## config.mk

```make
export PLATFORM = asap7
export DESIGN_NAME = button_debouncer
export DESIGN_NICKNAME = d
export VERILOG_FILES = /design/src/rtl/debounce_pkg.sv /design/src/rtl/tick_gen.sv /design/src/rtl/button_debouncer.sv
export SDC_FILE = /design/constraint.sdc
export NUM_CORES = 1
export LEC_CHECK = 0
export ABC_AREA = 1
export BUFFER_PORTS_ARGS = -buffer_cell BUFx2_ASAP7_75t_R
export CORE_ASPECT_RATIO = 0.7
export CORE_MARGIN = 1.2
export CORE_UTILIZATION = 40
export CORNER = BC
export CTS_CLUSTER_DIAMETER = 5
export DETAILED_ROUTE_END_ITERATION = 12
export HOLD_SLACK_MARGIN = 12.0
export PLACE_DENSITY = 0.7
export SLEW_MARGIN = 15
export SYNTH_ARGS = -nofsm -noshare
export SYNTH_HDL_FRONTEND = slang
export SYNTH_SLANG_ARGS = --single-unit
```

## constraint.sdc

```tcl
# times in ps, capacitances in fF
create_clock -name clk -period 190 [get_ports clk]
set_input_delay 28.5 -clock clk [delete_from_list [all_inputs] [get_ports clk]]
set_output_delay 28.5 -clock clk [all_outputs]
set_load 2 [all_outputs]
```

## src/rtl/debounce_pkg.sv

```systemverilog
// Shared types and default constants for the push-button debouncer family.
package debounce_pkg;

  typedef enum logic [1:0] {
    StReleased   = 2'd0,
    StPressChk   = 2'd1,
    StPressed    = 2'd2,
    StReleaseChk = 2'd3
  } btn_state_e;

  localparam int unsigned TICK_DIV_5MS = 250_000;
  localparam int unsigned CLK_HZ       = 50_000_000;

endpackage

```

## src/rtl/tick_gen.sv

```systemverilog
// Free-running prescaler producing a one-clk sample enable every TICK_DIV cycles.
module tick_gen #(
  parameter int unsigned TICK_DIV = 250_000
) (
  input  logic clk,
  input  logic reset,
  output logic tick
);

  localparam int unsigned PCNT_W = $clog2(TICK_DIV);
  localparam logic [PCNT_W-1:0] PCNT_MAX = PCNT_W'(TICK_DIV - 1);
  localparam logic [PCNT_W-1:0] PCNT_ONE = PCNT_W'(1);

  logic [PCNT_W-1:0] pcnt;

  assign tick = (pcnt == PCNT_MAX);

  always_ff @(posedge clk or posedge reset) begin
    if (reset) begin
      pcnt <= '0;
    end else if (tick) begin
      pcnt <= '0;
    end else begin
      pcnt <= pcnt + PCNT_ONE;
    end
  end

endmodule

```

## src/rtl/button_debouncer.sv

```systemverilog
// Debounces one raw push-button into a clean level plus press/release/long-press pulses,
// sampling at a divided rate via a clock enable so everything stays on clk.
module button_debouncer
  import debounce_pkg::*;
#(
  parameter int unsigned TICK_DIV       = TICK_DIV_5MS,
  parameter int unsigned STABLE_SAMPLES = 4,
  parameter int unsigned LONG_SAMPLES   = 200,
  parameter bit          ACTIVE_LOW     = 1'b1
) (
  input  logic clk,
  input  logic reset,
  input  logic btn_in,
  output logic btn_level,
  output logic press_pulse,
  output logic release_pulse,
  output logic long_pulse
);

  localparam int unsigned SCNT_W = $clog2(STABLE_SAMPLES + 1);
  localparam int unsigned LCNT_W = $clog2(LONG_SAMPLES + 1);

  localparam logic [SCNT_W-1:0] SCNT_ONE  = SCNT_W'(1);
  // Last sample of a check window: the next matching sample completes it.
  localparam logic [SCNT_W-1:0] SCNT_LAST = SCNT_W'(STABLE_SAMPLES - 1);
  localparam logic [LCNT_W-1:0] LCNT_ONE  = LCNT_W'(1);
  localparam logic [LCNT_W-1:0] LCNT_MAX  = LCNT_W'(LONG_SAMPLES);
  localparam logic [LCNT_W-1:0] LCNT_PRE  = LCNT_W'(LONG_SAMPLES - 1);

  logic              p;
  logic              sync_meta;
  logic              sync_out;
  logic              s;
  logic              tick;
  btn_state_e        state;
  logic [SCNT_W-1:0] scnt;
  logic [LCNT_W-1:0] lcnt;

  tick_gen #(
    .TICK_DIV(TICK_DIV)
  ) u_tick_gen (
    .clk  (clk),
    .reset(reset),
    .tick (tick)
  );

  // Polarity is normalised before the synchronizer so its reset value means "not pressed".
  assign p = ACTIVE_LOW ? ~btn_in : btn_in;

  always_ff @(posedge clk or posedge reset) begin
    if (reset) begin
      sync_meta <= 1'b0;
      sync_out  <= 1'b0;
    end else begin
      sync_meta <= p;
      sync_out  <= sync_meta;
    end
  end

  assign s = sync_out;

  always_ff @(posedge clk or posedge reset) begin
    if (reset) begin
      state         <= StReleased;
      scnt          <= '0;
      lcnt          <= '0;
      btn_level     <= 1'b0;
      press_pulse   <= 1'b0;
      release_pulse <= 1'b0;
      long_pulse    <= 1'b0;
    end else begin
      press_pulse   <= 1'b0;
      release_pulse <= 1'b0;
      long_pulse    <= 1'b0;
      if (tick) begin
        case (state)
          StReleased: begin
            if (s) begin
              state <= StPressChk;
              scnt  <= SCNT_ONE;
            end
          end
          StPressChk: begin
            if (!s) begin
              state <= StReleased;
              scnt  <= '0;
            end else if (scnt == SCNT_LAST) begin
              state       <= StPressed;
              scnt        <= '0;
              press_pulse <= 1'b1;
              btn_level   <= 1'b1;
            end else begin
              scnt <= scnt + SCNT_ONE;
            end
          end
          StPressed: begin
            if (!s) begin
              state <= StReleaseChk;
              scnt  <= SCNT_ONE;
            end else if (lcnt != LCNT_MAX) begin
              // Saturation at LCNT_MAX is what limits long_pulse to once per press.
              lcnt <= lcnt + LCNT_ONE;
              if (lcnt == LCNT_PRE) begin
                long_pulse <= 1'b1;
              end
            end
          end
          StReleaseChk: begin
            if (s) begin
              state <= StPressed;
              scnt  <= '0;
            end else if (scnt == SCNT_LAST) begin
              state         <= StReleased;
              scnt          <= '0;
              lcnt          <= '0;
              release_pulse <= 1'b1;
              btn_level     <= 1'b0;
            end else begin
              scnt <= scnt + SCNT_ONE;
            end
          end
          default: begin
            state <= StReleased;
            scnt  <= '0;
          end
        endcase
      end
    end
  end

endmodule

```

## asap7_excerpts/config.mk

```make
# Some lines of asap7/config.mk
# The design's config.mk overrides what is set with ?=.
export DONT_USE_CELLS          = *x1p*_ASAP7* *xp*_ASAP7*
export DONT_USE_CELLS          += SDF* ICG*
export IO_PLACER_H             ?= M4
export IO_PLACER_V             ?= M5
export PLACE_DENSITY ?= 0.60
export MIN_ROUTING_LAYER       ?= M2
export MIN_CLK_ROUTING_LAYER   ?= M4
export MAX_ROUTING_LAYER       ?= M7
```

## asap7_excerpts/tech.lef

```lef
# Some lines of asap7/lef/asap7_tech_1x_201209.lef
LAYER M1
  TYPE ROUTING ;
  DIRECTION VERTICAL ;
  PITCH 0.036 ;
  WIDTH 0.018 ;
END M1
LAYER M2
  TYPE ROUTING ;
  DIRECTION HORIZONTAL ;
  WIDTH 0.018 ;
  PITCH 0.045 0.036 ;
END M2
LAYER M3
  TYPE ROUTING ;
  DIRECTION VERTICAL ;
  PITCH 0.036 ;
  WIDTH 0.018 ;
END M3
LAYER M4
  TYPE ROUTING ;
  DIRECTION HORIZONTAL ;
  PITCH 0.048 ;
  WIDTH 0.024 ;
END M4
LAYER M5
  TYPE ROUTING ;
  DIRECTION VERTICAL ;
  PITCH 0.048 ;
  WIDTH 0.024 ;
END M5
LAYER M6
  TYPE ROUTING ;
  DIRECTION HORIZONTAL ;
  PITCH 0.064 ;
  WIDTH 0.032 ;
END M6
LAYER M7
  TYPE ROUTING ;
  DIRECTION VERTICAL ;
  PITCH 0.064 ;
  WIDTH 0.032 ;
  TYPE ROUTING ;
  DIRECTION VERTICAL ;
END M7
# Some lines of asap7/lef/asap7sc7p5t_28_R_1x_220121a.lef
SITE asap7sc7p5t
  CLASS CORE ;
  SIZE 0.054 BY 0.270 ;
END asap7sc7p5t
```

## asap7_excerpts/setRC.tcl

```tcl
# Some lines of asap7/setRC.tcl
# kohm/um and fF/um, for estimates until the routed wires are extracted.
set_layer_rc -layer M2 -resistance 4.62311E-02 -capacitance 1.84542E-01
set_layer_rc -layer M3 -resistance 3.63251E-02 -capacitance 1.53955E-01
set_layer_rc -layer M4 -resistance 2.03083E-02 -capacitance 1.89434E-01
set_layer_rc -layer M5 -resistance 1.93005E-02 -capacitance 1.71593E-01
set_layer_rc -layer M6 -resistance 1.18619E-02 -capacitance 1.76146E-01
set_layer_rc -layer M7 -resistance 1.25311E-02 -capacitance 1.47030E-01
set_wire_rc -signal -resistance 3.23151E-02 -capacitance 1.73323E-01
set_wire_rc -clock -resistance 5.13971E-02 -capacitance 1.44549E-01
```

## asap7_excerpts/cells.lib

```liberty
/* Parts of the Liberty data used for synthesis and timing (excerpt, values as in the source). It
   holds, for a selection of cell families, the type with the most total area after synthesis of the
   first run. It also covers part of the worst setup path after layout of the first run. Some of
   that path's arcs have their delay table, with only the index points near the path's slews and
   loads. Units and nominal conditions, the same in each file, are given once. Other cells,
   attributes and tables are omitted. */
/* asap7/lib/NLDM/asap7sc7p5t_OA_RVT_FF_nldm_211120.lib.gz */
library (asap7sc7p5t_OA_RVT_FF_nldm_211120) {
  delay_model : table_lookup;
  capacitive_load_unit (1,ff);
  leakage_power_unit : "1pW";
  time_unit : "1ps";
  voltage_unit : "1V";
  nom_temperature : 0;
  nom_voltage : 0.77;
  operating_conditions (PVT_0P77V_0C) {
    process : 1;
    temperature : 0;
    voltage : 0.77;
  }
  cell (OAI21x1_ASAP7_75t_R) {
    area : 0.11664;
    leakage_power () {
      value : 91.5746;
    }
    pin (Y) {
      direction : output;
      function : "(!A1 * !A2) + (!B)";
    }
    pin (A1) {
      direction : input;
      capacitance : 1.23921;
    }
    pin (A2) {
      direction : input;
      capacitance : 1.07892;
    }
    pin (B) {
      direction : input;
      capacitance : 1.37889;
    }
  }
}
/* asap7/lib/NLDM/asap7sc7p5t_SIMPLE_RVT_FF_nldm_211120.lib.gz */
library (asap7sc7p5t_SIMPLE_RVT_FF_nldm_250407) {
  lu_table_template (delay_template_7x7) {
    variable_1 : input_net_transition;
    variable_2 : total_output_net_capacitance;
  }
  cell (AND2x2_ASAP7_75t_R) {
    area : 0.08748;
    pin (Y) {
      direction : output;
      function : "(A * B)";
      timing () {
        related_pin : "A";
        timing_sense : positive_unate;
        timing_type : combinational;
        cell_rise (delay_template_7x7) {
          index_1 ("10, 20, 40, 80");
          index_2 ("1.44, 2.88, 5.76, 11.52");
          values ( \
            "15.6383, 18.1461, 22.4705, 30.3905", \
            "17.3846, 19.9057, 24.2429, 32.1739", \
            "19.8962, 22.4671, 26.8813, 34.9042", \
            "23.2849, 25.939, 30.4172, 38.4643" \
          );
        }
      }
    }
    pin (A) {
      direction : input;
      capacitance : 0.565527;
    }
    pin (B) {
      direction : input;
      capacitance : 0.577011;
    }
  }
  cell (AND3x1_ASAP7_75t_R) {
    area : 0.08748;
    pin (Y) {
      direction : output;
      function : "(A * B * C)";
      timing () {
        related_pin : "A";
        timing_sense : positive_unate;
        timing_type : combinational;
        cell_rise (delay_template_7x7) {
          index_1 ("5, 10, 20");
          index_2 ("0.72, 1.44, 2.88");
          values ( \
            "16.0344, 18.6404, 23.0903", \
            "17.3127, 19.9042, 24.3472", \
            "19.8466, 22.4517, 26.9087" \
          );
        }
      }
    }
    pin (A) {
      direction : input;
      capacitance : 0.653322;
    }
    pin (B) {
      direction : input;
      capacitance : 0.612447;
    }
    pin (C) {
      direction : input;
      capacitance : 0.645417;
    }
  }
  cell (NAND3x2_ASAP7_75t_R) {
    area : 0.2916;
    pin (Y) {
      direction : output;
      function : "(!A) + (!B) + (!C)";
      timing () {
        related_pin : "A";
        timing_sense : negative_unate;
        timing_type : combinational;
        cell_fall (delay_template_7x7) {
          index_1 ("20, 40, 80");
          index_2 ("2.88, 5.76, 11.52, 23.04");
          values ( \
            "10.3867, 14.1111, 20.2056, 31.7062", \
            "12.5646, 17.4799, 25.2417, 37.5974", \
            "14.7026, 21.2163, 31.5586, 47.4278" \
          );
        }
      }
    }
    pin (A) {
      direction : input;
      capacitance : 2.8911;
    }
    pin (B) {
      direction : input;
      capacitance : 2.82094;
    }
    pin (C) {
      direction : input;
      capacitance : 2.6173;
    }
  }
  cell (NOR2x1_ASAP7_75t_R) {
    area : 0.08748;
    cell_leakage_power : 45.8729;
    leakage_power () {
      value : 45.8729;
    }
    pin (Y) {
      direction : output;
      function : "(!A * !B)";
      timing () {
        related_pin : "B";
        timing_sense : negative_unate;
        timing_type : combinational;
        cell_rise (delay_template_7x7) {
          index_1 ("10, 20, 40");
          index_2 ("0.72, 1.44, 2.88, 5.76");
          values ( \
            "7.35075, 9.4301, 13.2457, 20.7021", \
            "9.11875, 11.9025, 16.3684, 23.8618", \
            "11.4874, 15.1058, 20.9371, 30.0901" \
          );
        }
        cell_fall (delay_template_7x7) {
          index_1 ("10, 20");
          index_2 ("0.72, 1.44");
          values ( \
            "7.09374, 9.07232", \
            "8.81029, 11.4265" \
          );
        }
      }
    }
    pin (A) {
      direction : input;
      capacitance : 1.08944;
    }
    pin (B) {
      direction : input;
      capacitance : 1.10419;
    }
  }
  cell (NOR2x2_ASAP7_75t_R) {
    area : 0.1458;
    pin (Y) {
      direction : output;
      function : "(!A * !B)";
      timing () {
        related_pin : "B";
        timing_sense : negative_unate;
        timing_type : combinational;
        cell_rise (delay_template_7x7) {
          index_1 ("20, 40, 80");
          index_2 ("1.44, 2.88, 5.76");
          values ( \
            "9.25752, 12.0381, 16.54", \
            "11.6423, 15.2468, 21.14", \
            "14.76, 19.5049, 27.2185" \
          );
        }
      }
    }
    pin (A) {
      direction : input;
      capacitance : 2.10831;
    }
    pin (B) {
      direction : input;
      capacitance : 2.22658;
    }
  }
}
/* asap7/lib/NLDM/asap7sc7p5t_SEQ_RVT_FF_nldm_220123.lib */
library (asap7sc7p5t_SEQ_RVT_FF_nldm_220123) {
  lu_table_template (delay_template_7x7) {
    variable_1 : input_net_transition;
    variable_2 : total_output_net_capacitance;
  }
  cell (DFFASRHQNx1_ASAP7_75t_R) {
    area : 0.37908;
    leakage_power () {
      value : 190.671;
    }
    pin (QN) {
      direction : output;
      function : "IQN";
      timing () {
        related_pin : "CLK";
        timing_sense : non_unate;
        timing_type : rising_edge;
        cell_fall (delay_template_7x7) {
          index_1 ("5, 10, 20, 40");
          index_2 ("2.88, 5.76, 11.52");
          values ( \
            "46.7566, 56.3899, 71.9257", \
            "48.2945, 57.9249, 73.4601", \
            "51.0991, 60.73, 76.2625", \
            "55.2367, 64.8754, 80.4174" \
          );
        }
      }
    }
    pin (CLK) {
      direction : input;
      capacitance : 0.503152;
    }
    pin (D) {
      direction : input;
      capacitance : 0.623429;
    }
    pin (RESETN) {
      direction : input;
      capacitance : 0.802909;
    }
    pin (SETN) {
      direction : input;
      capacitance : 1.16446;
    }
    ff (IQN,IQNN) {
      clear : "!SETN";
      clocked_on : "CLK";
      next_state : "!D";
      preset : "!RESETN";
    }
  }
}
```

# Cells and area after synthesis of the first run, for the excerpt's cell types
[synth_cells_by_type]
columns = ["lib_cell", "count", "area_um2"]
rows = [
  ["DFFASRHQNx1", 37, 14.026],
  ["OAI21x1", 19, 2.216],
  ["NOR2x1", 25, 2.187],
  ["AND3x1", 17, 1.487],
  ["AND2x2", 8, 0.700],
  ["NAND3x2", 2, 0.583],
  ["NOR2x2", 3, 0.437],
  ["other types (21)", 129, 11.722],
  ["all cells", 240, 33.359],
]

# Slew, load and delay along the final worst setup path of the first run
# With extracted wires. A load is pins plus wire; the timer also models wire resistance, so a delay can differ from the table's value at that load.
[layout_launch]
kind = "register to register"
launch_clock_arrival_ps = 41.5
[layout_path_arcs]
columns = ["lib_cell", "arc", "edges", "wire_delay_in_ps", "input_slew_ps", "output_load_fF", "cell_delay_ps", "t_out_ps"]
rows = [
  ["DFFASRHQNx1", "CLK to QN", "rise to fall", 0.0, 17.9, 3.04, 51.0, 92.5],
  ["NOR2x2", "B to Y", "fall to rise", 0.2, 28.0, 4.78, 16.4, 109.1],
  ["NAND3x2", "A to Y", "rise to fall", 0.7, 23.1, 7.38, 16.0, 125.8],
  ["NOR2x1", "B to Y", "fall to rise", 1.3, 26.0, 3.02, 18.0, 145.0],
  ["AND2x2", "A to Y", "rise to rise", 0.4, 24.8, 5.12, 23.7, 169.1],
  ["AND3x1", "A to Y", "rise to rise", 0.4, 19.9, 2.37, 25.2, 194.7],
  ["NOR2x1", "B to Y", "rise to fall", 0.2, 19.0, 1.15, 10.1, 205.0],
  ["NOR2x1", "B to Y", "fall to rise", 0.1, 12.1, 0.70, 7.6, 212.8],
]
[layout_capture]
arrival_ps = 212.8
t_required_ps = 219.2
path_slack_ps = 6.4

==> run summary, run 1 <==
status = completed
GP Congestion = 0.562
Fin. Hold Viols = 0
mapped cell area = 33.4 sq um
Vias per Instance = 5.93
I/O pin total = 7
max_cap viols = 0
dpl ws = 5.24 ps
worst-path maximum fanout = 5
die width = 13.3 um
largest net degree at the start of global routing = 27
worst path arrival time = 213 ps
Cell Chain, Critical Path = NOR2x2, NAND3x2, NOR2x1, AND2x2, AND3x1, NOR2x1, NOR2x1
simple-gate share of the synthesized area = 29.8%
Final nets = 313
num rows = 27
Final Worst Setup Slack = 6.38 ps
Clk Latency, worst-skew pair = 42 ps
Mapped Cells = 240
1st-iter DRT viols = 54
Crit. End Element = flip-flop
HPWL after detailed placement = 409 um
die area = 134 sq um
clock period minus worst slack = 184 ps
relative slew slack = 75.2%
fin cells = 365
syn avg cell area = 0.139 sq um
first-pass GRT wire length = 905 um
CP dominant cell by count = NOR2x1
yosys warns = 1
drt wl/cell = 1.44 um
Max stage delay on crit path = 51 ps
post-route setup TNS = 0 ps
commonest non-fill, non-tap cells in the layout = 37 x DFFASRHQNx1, 37 x TIEHIx1, 36 x INVx1
fraction of final layout cells with drive strength greater than 1 = 26.0%
vias = 2166
Antenna Cells = 0
Root Buffer = BUFx4
Final period util = 96.6%
GRT overflow = 0
vias in the first global route = 1977
Area Overhead vs Synth = 18.4%
XOR/XNOR Fraction of Synth Area = 5.77%
CP startpoint kind = flip-flop
die height = 10.0 um
Post-Route WL = 524 um
CTS H-tree lvls = 2
# setup viols final = 0
largest family of logic cells by synthesized area = simple AND/OR/NAND/NOR gates
upper clock frequency limit = 5450 MHz
Clock Sinks = 37
CP required = 219 ps
initial core utilization = 42.2%
Core Region = 79.1 sq um
DR pass1 iterations = 2
Synth Register Bits = 37
Setup CP Type = reg2reg
IO buf count = 6
Total GRT Usage = 5.19%
ANT nets after route = 0
CTS clock-pin slew for the worst setup and hold paths = 18 ps
Fill cells = 426
compound-gate portion of the synthesized area = 14.5%
total power = 400 uW
CTS tree = built
PD cells = 10100 nW/um^2
Bufs on Longest Clock Path = 2
RSZ-0062 raised after global routing = no
leakage power = 20.9 nW
type of the tightest min-delay check = in2async
Max Slew Vio Count = 0
total CTS buffers = 5
fraction of the yosys area taken by sequential cells = 42.0%
Worst-Margin Slew = 79.5 ps
Worst Hold Slack = 12.8 ps
post-synthesis adder-cell area fraction = 0%
Post-Route Skew = 2.74 ps
worst vdd ir = 4.18 mV
Yosys cell types = 28
DRC violation count after routing = 0
dpl cells = 349
Critical-path top delay cell = DFFASRHQNx1
-- kinds of logic (layout without fill, tap and decap cells) --
group / count (synthesis) / count (layout)
buf+inv: 48 / 83
compound gates: 45 / 45
flops: 37 / 37
other cells: 1 / 37
xor+xnor: 12 / 12
simple gates: 97 / 97
-- routing by layer --
| layer | track usage, % | up-vias | wire (um) |
|---|---|---|---|
| M7 | 0 | - | 0 |
| M3 | 8.62 | 79 | 216 |
| M2 | 14.3 | 1228 | 261 |
| M6 | 0 | 0 | 0 |
| M4 | 1.21 | 6 | 37 |
| M1 | - | 853 | - |
| M5 | 1.29 | 0 | 7 |
-- synth_stat cells, drive strengths merged --
master	instances	share of area, %
AND2	8	2.1
OAI21	19	6.6
OR3	2	0.52
DFFASRHQN	37	42
AOI21	7	2.4
AO22	1	0.39
BUF	3	1.3
AO21	16	4.2
XOR2	11	5.3
NAND2	28	8.2
AOI211	1	0.52
NAND3	5	3.2
XNOR2	1	0.48
AND4	5	1.5
INV	45	6.5
OR2	2	0.52
AND3	17	4.5
NOR3	2	1.4
NOR2	28	7.9
TIEHI	1	0.13
OA21	1	0.31
-- metrics by stage --
| stage | cell area [sq um] | utilization (%) |
|---|---|---|
| floorplan | 34.9 | - |
| global placement | 38.0 | 48.0 |
| detailed placement | 38.0 | 48.0 |
| CTS | 39.1 | 49.5 |
| global route | 39.5 | 49.9 |
| finish | 39.5 | 49.9 |
-- critical path, delay by kind of cell, from the launching register on --
| kind | cells | cell delay (ps) |
|---|---|---|
| flip-flops | 1 | 51 |
| AND/OR/NAND/NOR | 7 | 117 |
-- area by class of cell --
cell class | count | area (sq um) | area share (%)
Multi-Input combinational cell | 154 | 16.7 | 42.3
Sequential cell | 37 | 14.0 | 35.5
Timing Repair Buffer | 30 | 2.54 | 6.42
Inverter | 45 | 2.17 | 5.50
Tie cell | 37 | 1.62 | 4.10
Tap cell | 54 | 1.57 | 3.99
Clock buffer | 6 | 0.744 | 1.88
Clock inverter | 2 | 0.146 | 0.369
-- final timing paths --
path,cells after the start,endpoint,from,slack [ps]
max in group asynchronous,4,lcnt[1]$_DFFE_PP0P_,reset,122
max reg2reg,7,u_tick_gen.pcnt[14]$_DFF_PP0_,u_tick_gen.pcnt[1]$_DFF_PP0_,6
min in group clk,5,sync_meta$_DFF_PP0_,btn_in,22
max,7,u_tick_gen.pcnt[14]$_DFF_PP0_,u_tick_gen.pcnt[1]$_DFF_PP0_,6
min,3,u_tick_gen.pcnt[13]$_DFF_PP0_,reset,13
min reg2reg,1,s$_DFF_PP0_,sync_meta$_DFF_PP0_,31
-- power by group --
group | switching [mW] | internal (mW) | leakage [nW]
clock | 0.105 | 0.104 | 0.707
sequential | 0.000580 | 0.170 | 3.82
combinational | 0.0161 | 0.00445 | 16.4
-- sequential cells by signal, indices dropped and copies added (netlist names) --
register / cells
btn_level: 1
lcnt: 8
long_pulse: 1
press_pulse: 1
release_pulse: 1
s: 1
scnt: 3
state: 2
sync_meta: 1
u_tick_gen.pcnt: 18
-- what timing repair did --
action / 4_1_cts / 5_1_grt
setup buffers: 0 / 4
endpoints found under the hold margin: 12 / 0
hold buffers: 4 / 0
setup endpoints to repair: 0 / 14
resized for setup: 0 / 1
Power figures use the tool's default switching activity.
==> run 2, diff against run 1 <==
BUFFER_PORTS_ARGS = not set   (was -buffer_cell BUFx2_ASAP7_75t_R)
CORE_MARGIN = 1   (was 1.2)
DONT_BUFFER_PORTS = 1   (was not set)
PLACE_DENSITY = 0.69   (was 0.7)
==> run 2 against run 1 <==
Compared with the run above: critical path depth is 1 higher; sequential share of layout area up 0.86 points; register-to-register slack better by 2 ps; cell count down 2.5%; worst setup slack gained 2.0 ps; flip-flop and latch count stayed put; clock power decreased by 16%; final area fell by 2.4%; combinational power is 4% lower; maximum frequency grew 1.1%.
==> run summary, run 2 (same netlist as run 1, synthesis figures left out) <==
die width = 12.9 um
CTS tree = built
M4 Routed Length = 38 um
vias in the first global route = 1880
Clock Sinks = 37
CP startpoint kind = flip-flop
post-route setup TNS = 0 ps
Internal = 257 uW
PD cells = 9510 nW/um^2
worst vdd ir = 2.92 mV
1st-iter DRT viols = 46
Antenna Cells = 0
Crit. End Element = flip-flop
CTS clock-pin slew for the worst setup and hold paths = 16 ps
Crit Reg-Reg Startpoint = u_tick_gen.pcnt[6]$_DFF_PP0_
max_cap viols = 0
M2 wire length = 251 um
status = completed
Clk Latency, worst-skew pair = 41 ps
RSZ-0062 raised after global routing = no
worst path arrival time = 209 ps
die height = 9.64 um
worst-path maximum fanout = 8
Worst-Margin Slew = 88.3 ps
Post-Route WL = 516 um
type of the tightest min-delay check = in2async
max reg flops = 18
IO buf count = 0
GRT overflow = 0
Clk pwr share = 48.1%
initial core utilization = 40.7%
biggest regs = u_tick_gen.pcnt: 18 flops, lcnt: 8 flops, scnt: 3 flops
first-pass GRT wire length = 866 um
Area Overhead vs Synth = 15.6%
die area = 125 sq um
upper clock frequency limit = 5500 MHz
relative slew slack = 72.4%
Post-Route Skew = 2.49 ps
Final period util = 95.6%
CTS H-tree lvls = 2
worst setup path start = u_tick_gen.pcnt[6]$_DFF_PP0_
Comb pwr share = 5.3%
CP required = 218 ps
Root Buffer = BUFx4
leakage power = 19.7 nW
num rows = 28
register name with the most flops = u_tick_gen.pcnt
DRC violation count after routing = 0
GP Congestion = 0.533
sw power = 110 uW
Sw Ratio = 29.9%
Max Slew Vio Count = 0
Total GRT Usage = 5.52%
drt wl/cell = 1.45 um
total power = 367 uW
Fin. Hold Viols = 0
DR WL M3 = 214 um
ANT nets after route = 0
Setup CP Type = reg2reg
HPWL after detailed placement = 387 um
total CTS buffers = 5
fraction of final layout cells with drive strength greater than 1 = 23.7%
Vias per Instance = 5.87
DR pass1 iterations = 3
Flop pwr share = 46.6%
I/O pin total = 7
Bufs on Longest Clock Path = 2
vias = 2088
largest net degree at the start of global routing = 38
commonest non-fill, non-tap cells in the layout = 37 x DFFASRHQNx1, 37 x TIEHIx1, 36 x INVx1
Core Region = 82.1 sq um
Final nets = 302
# setup viols final = 0
clock period minus worst slack = 182 ps
[run 2: changes by cell type in the layout (fill, tap and decap cells not counted)]
| cell | before | now |
|---|---|---|
| BUFx3 | 19 | 13 |
| BUFx2 | 10 | 8 |
| INVx3 | 5 | 3 |
| BUFx12 | 1 | 0 |
| NOR2x1 | 25 | 24 |
| NOR2x2 | 3 | 4 |
[run 2: final cells by class]
class	instances	area [sq um]
Clock buffer	8	0.729
Fill cell	442	43.5
Inverter	45	2.17
Multi-Input combinational cell	154	16.8
Sequential cell	37	14.0
Tap cell	56	1.63
Tie cell	37	1.62
Timing Repair Buffer	19	1.65
[run 2: timing repair]
action,CTS,global route
hold buffers,5,0
setup buffers,0,0
setup endpoints to repair,0,6
resized for setup,0,2
hold endpoints to repair,38,0
[run 2: power groups by stage]
stage	clock, mW	combinational (mW)	sequential [mW]
floorplan	0	0.0150	0.176
global placement	0	0.0170	0.176
detailed placement	0	0.0172	0.176
CTS	0.181	0.0194	0.171
global route	0.189	0.0210	0.171
finish	0.176	0.0196	0.171
[run 2: stage by stage]
step,util [%],hold WS (ps),setup slack [ps],instance area (sq um),instances
floorplan,-,22.0,2.28,34.9,276
global placement,45.6,22.3,9.26,37.4,343
detailed placement,45.6,22.2,7.41,37.4,343
CTS,46.9,13.4,4.51,38.5,356
global route,47.0,14.5,1.50,38.6,356
finish,47.0,12.7,8.34,38.6,356
[run 2: critical path: stages, from the launching register on]
cell	delay, ps
DFFASRHQNx1	59
NAND2x2	18
NOR2x2	12
NAND2x2	12
NOR3x2	17
NAND2x2	14
BUFx6f	18
OAI21x1	9
OAI21x1	6
[run 2: routing by layer]
| layer | up-vias | share of wire, % | GRT usage, % |
|---|---|---|---|
| M4 | 10 | 7.4 | 1.55 |
| M7 | - | 0 | 0 |
| M6 | 0 | 0 | 0 |
| M2 | 1162 | 49 | 14.7 |
| M5 | 0 | 2.3 | 1.74 |
| M3 | 85 | 41 | 9.17 |
| M1 | 831 | - | - |
[run 2: path summary, 6_finish.rpt]
check                                                end  slack [ps]  cells past startpoint
min in group clk                     sync_meta$_DFF_PP0_          23                      5
setup reg to reg                     lcnt[3]$_DFFE_PP0P_           8                      8
hold / removal             u_tick_gen.pcnt[11]$_DFF_PP0_          13                      3
setup / recovery                     lcnt[3]$_DFFE_PP0P_           8                      8
max in group asynchronous            lcnt[1]$_DFFE_PP0P_         154                      3
hold reg to reg                              s$_DFF_PP0_          31                      1
==> run 3, diff against run 2 <==
ABC_AREA = not set   (was 1)
==> run 3 against run 2 <==
Compared with the run above: the flow now finishes with violations (negative setup slack); die area decreased by 15%; flip-flop and latch count unchanged; synthesized cell count decreased by 23%; worst hold slack improved by 2.6 ps; synthesized area decreased by 18%; clock power decreased by 17%; cell count decreased by 4.5%; critical path type unchanged; critical endpoint is now u_tick_gen.pcnt[17]$_DFF_PP0_; largest cell class is now flip-flops and latches; largest power group is now registers.
==> run summary, run 3 <==
mapped cell area = 27.4 sq um
Critical-path top delay cell = DFFASRHQNx1
fraction of the yosys area taken by sequential cells = 51.3%
register name with the most flops = u_tick_gen.pcnt
Setup CP Type = reg2reg
Total GRT Usage = 5.91%
initial core utilization = 41.3%
Max Slew Vio Count = 0
die width = 11.9 um
GP Congestion = 0.549
Core Region = 66.3 sq um
worst-path maximum fanout = 3
Clk Latency, worst-skew pair = 38 ps
worst path arrival time = 237 ps
num rows = 25
Final nets = 292
biggest regs = u_tick_gen.pcnt: 18 flops, lcnt: 8 flops, scnt: 3 flops
post-synth top area cell = DFFASRHQNx1
Mapped Cells = 186
Root Buffer = BUFx2
RSZ-0062 raised after global routing = yes
Synth top area share = 51.3%
Synth async-reset ratio = 100%
Antenna Cells = 0
Post-Route Skew = 3.27 ps
max_cap viols = 0
largest net degree at the start of global routing = 38
total power = 336 uW
Bufs on Longest Clock Path = 2
syn avg cell area = 0.147 sq um
first-pass GRT wire length = 801 um
Max stage delay on crit path = 45 ps
PD cells = 9150 nW/um^2
Post-Route WL = 473 um
die area = 106 sq um
Placed Area = 34.0 sq um
DR pass1 iterations = 3
top post-synthesis cells by area = DFFASRHQNx1 51%, AND4x1 4.8%, AO21x1 4.5%, INVx1 4.5%, XOR2x2 4.1%
Vias per Instance = 5.90
CTS H-tree lvls = 2
Crit path max-delay family = simple AND/OR/NAND/NOR gates
final core occ = 55.4%
upper clock frequency limit = 4710 MHz
commonest non-fill, non-tap cell in the layout = BUFx3
DRC violation count after routing = 0
post-route setup TNS = -148 ps
CTS clock-pin slew for the worst setup and hold paths = 24 ps
status = complete, but fails checks
I/O pin total = 7
post-route cell area = 36.8 sq um
clock period minus worst slack = 212 ps
commonest non-fill, non-tap cells in the layout = 54 x BUFx3, 37 x DFFASRHQNx1, 37 x TIEHIx1
leakage power = 22.4 nW
1st-iter DRT viols = 42
Yosys cell types = 25
fraction of final layout cells with drive strength greater than 1 = 36.6%
vias in the first global route = 1833
die height = 8.92 um
vias = 2007
dpl ws = -21.5 ps
fin cells = 340
Synth Register Bits = 37
ANT nets after route = 0
type of the tightest min-delay check = in2async
worst vdd ir = 3.63 mV
cell with the most instances after synthesis = DFFASRHQNx1
relative slew slack = 81.3%
Fin. Hold Viols = 0
CP startpoint kind = flip-flop
HPWL after detailed placement = 353 um
# setup viols final = 15
Synth Flop Type = DFFASRHQNx1
Final Worst Setup Slack = -22.1 ps
Clock Sinks = 37
Critical path buffers and inverters = 0
Crit. End Element = flip-flop
IO buf count = 0
dpl cells = 310
Cell Chain, Critical Path = OR5x1, OR4x1, OR3x2, OR4x1, XNOR2x1, AOI21x1
CP required = 215 ps
Area Overhead vs Synth = 34.3%
drt wl/cell = 1.39 um
yosys warns = 1
violated checks = negative setup slack
Worst Hold Slack = 15.4 ps
Post-synth top cells = 37 x DFFASRHQNx1, 28 x INVx1, 14 x AO21x1
GRT overflow = 0
total CTS buffers = 5
CP dominant cell by count = OR4x1
Final period util = 112%
Worst-Margin Slew = 60.0 ps
CTS tree = built
max reg flops = 18
## run 3: cell count changes after synthesis, moves of 4 or more
| cell | previous run | this run |
|---|---|---|
| AND3x1 | 17 | 12 |
| AND4x1 | 5 | 13 |
| BUFx2 | 0 | 4 |
| INVx1 | 37 | 28 |
| INVx2 | 4 | 0 |
| NAND2x1 | 23 | 11 |
| NAND2x2 | 5 | 0 |
| NOR2x1 | 25 | 8 |
| OAI21x1 | 19 | 7 |
| OR2x2 | 2 | 6 |
| OR3x1 | 2 | 7 |
| XOR2x2 | 11 | 7 |
## run 3: repair_timing
action / CTS / global route
gates cloned: 0 / 0
hold buffers: 5 / 1
setup endpoints to repair: 16 / 18
resized for setup: 3 / 4
pin swaps: 12 / 19
setup buffers: 11 / 5
hold endpoints to repair: 38 / 1
## run 3: final timing paths
path                       slack, ps                             to  depth (start not counted)                          from
min reg2reg                       32                    s$_DFF_PP0_                          1           sync_meta$_DFF_PP0_
min in group clk                  25            sync_meta$_DFF_PP0_                          5                        btn_in
min                               15   u_tick_gen.pcnt[2]$_DFF_PP0_                          4                         reset
max                              -22  u_tick_gen.pcnt[17]$_DFF_PP0_                          6  u_tick_gen.pcnt[3]$_DFF_PP0_
max reg2reg                      -22  u_tick_gen.pcnt[17]$_DFF_PP0_                          6  u_tick_gen.pcnt[3]$_DFF_PP0_
max in group asynchronous        152           state[1]$_DFFE_PP0P_                          4                         reset
## run 3: cell families after synthesis
group | count (synthesis) | share of synthesized area (%)
compound gates | 34 | 13.1
xor+xnor | 9 | 5.33
buf+inv | 32 | 5.54
flops | 37 | 51.3
other cells | 1 | 0.160
simple gates | 73 | 24.6
## run 3: per-layer routing
| layer | global-route usage [%] | up-vias | wire, um |
|---|---|---|---|
| M5 | 1.70 | 0 | 8 |
| M3 | 10.6 | 92 | 216 |
| M4 | 1.65 | 7 | 37 |
| M7 | 0 | - | 0 |
| M2 | 15.0 | 1117 | 210 |
| M6 | 0 | 0 | 0 |
| M1 | - | 791 | - |
## run 3: worst reg2reg max path, stage delays in order, from the launching register on
cell and delay [ps]:
DFFASRHQNx1 45, OR5x1 38, OR4x1 31, OR3x2 28, OR4x1 28, XNOR2x1 18, AOI21x1 10
## run 3: report_power, final
group	internal, mW	switching, mW
clock network	0.0555	0.0909
logic	0.00468	0.0154
registers	0.169	0.000535
total	0.230	0.107
## run 3: layout make-up
type	instances	area, sq um
sequential	37	14.0
timing repair buffer	64	5.74
inverter	28	1.24
tap	50	1.46
multi-input combinational	116	12.1
tie	37	1.62
fill	362	29.6
clock buffer	8	0.583
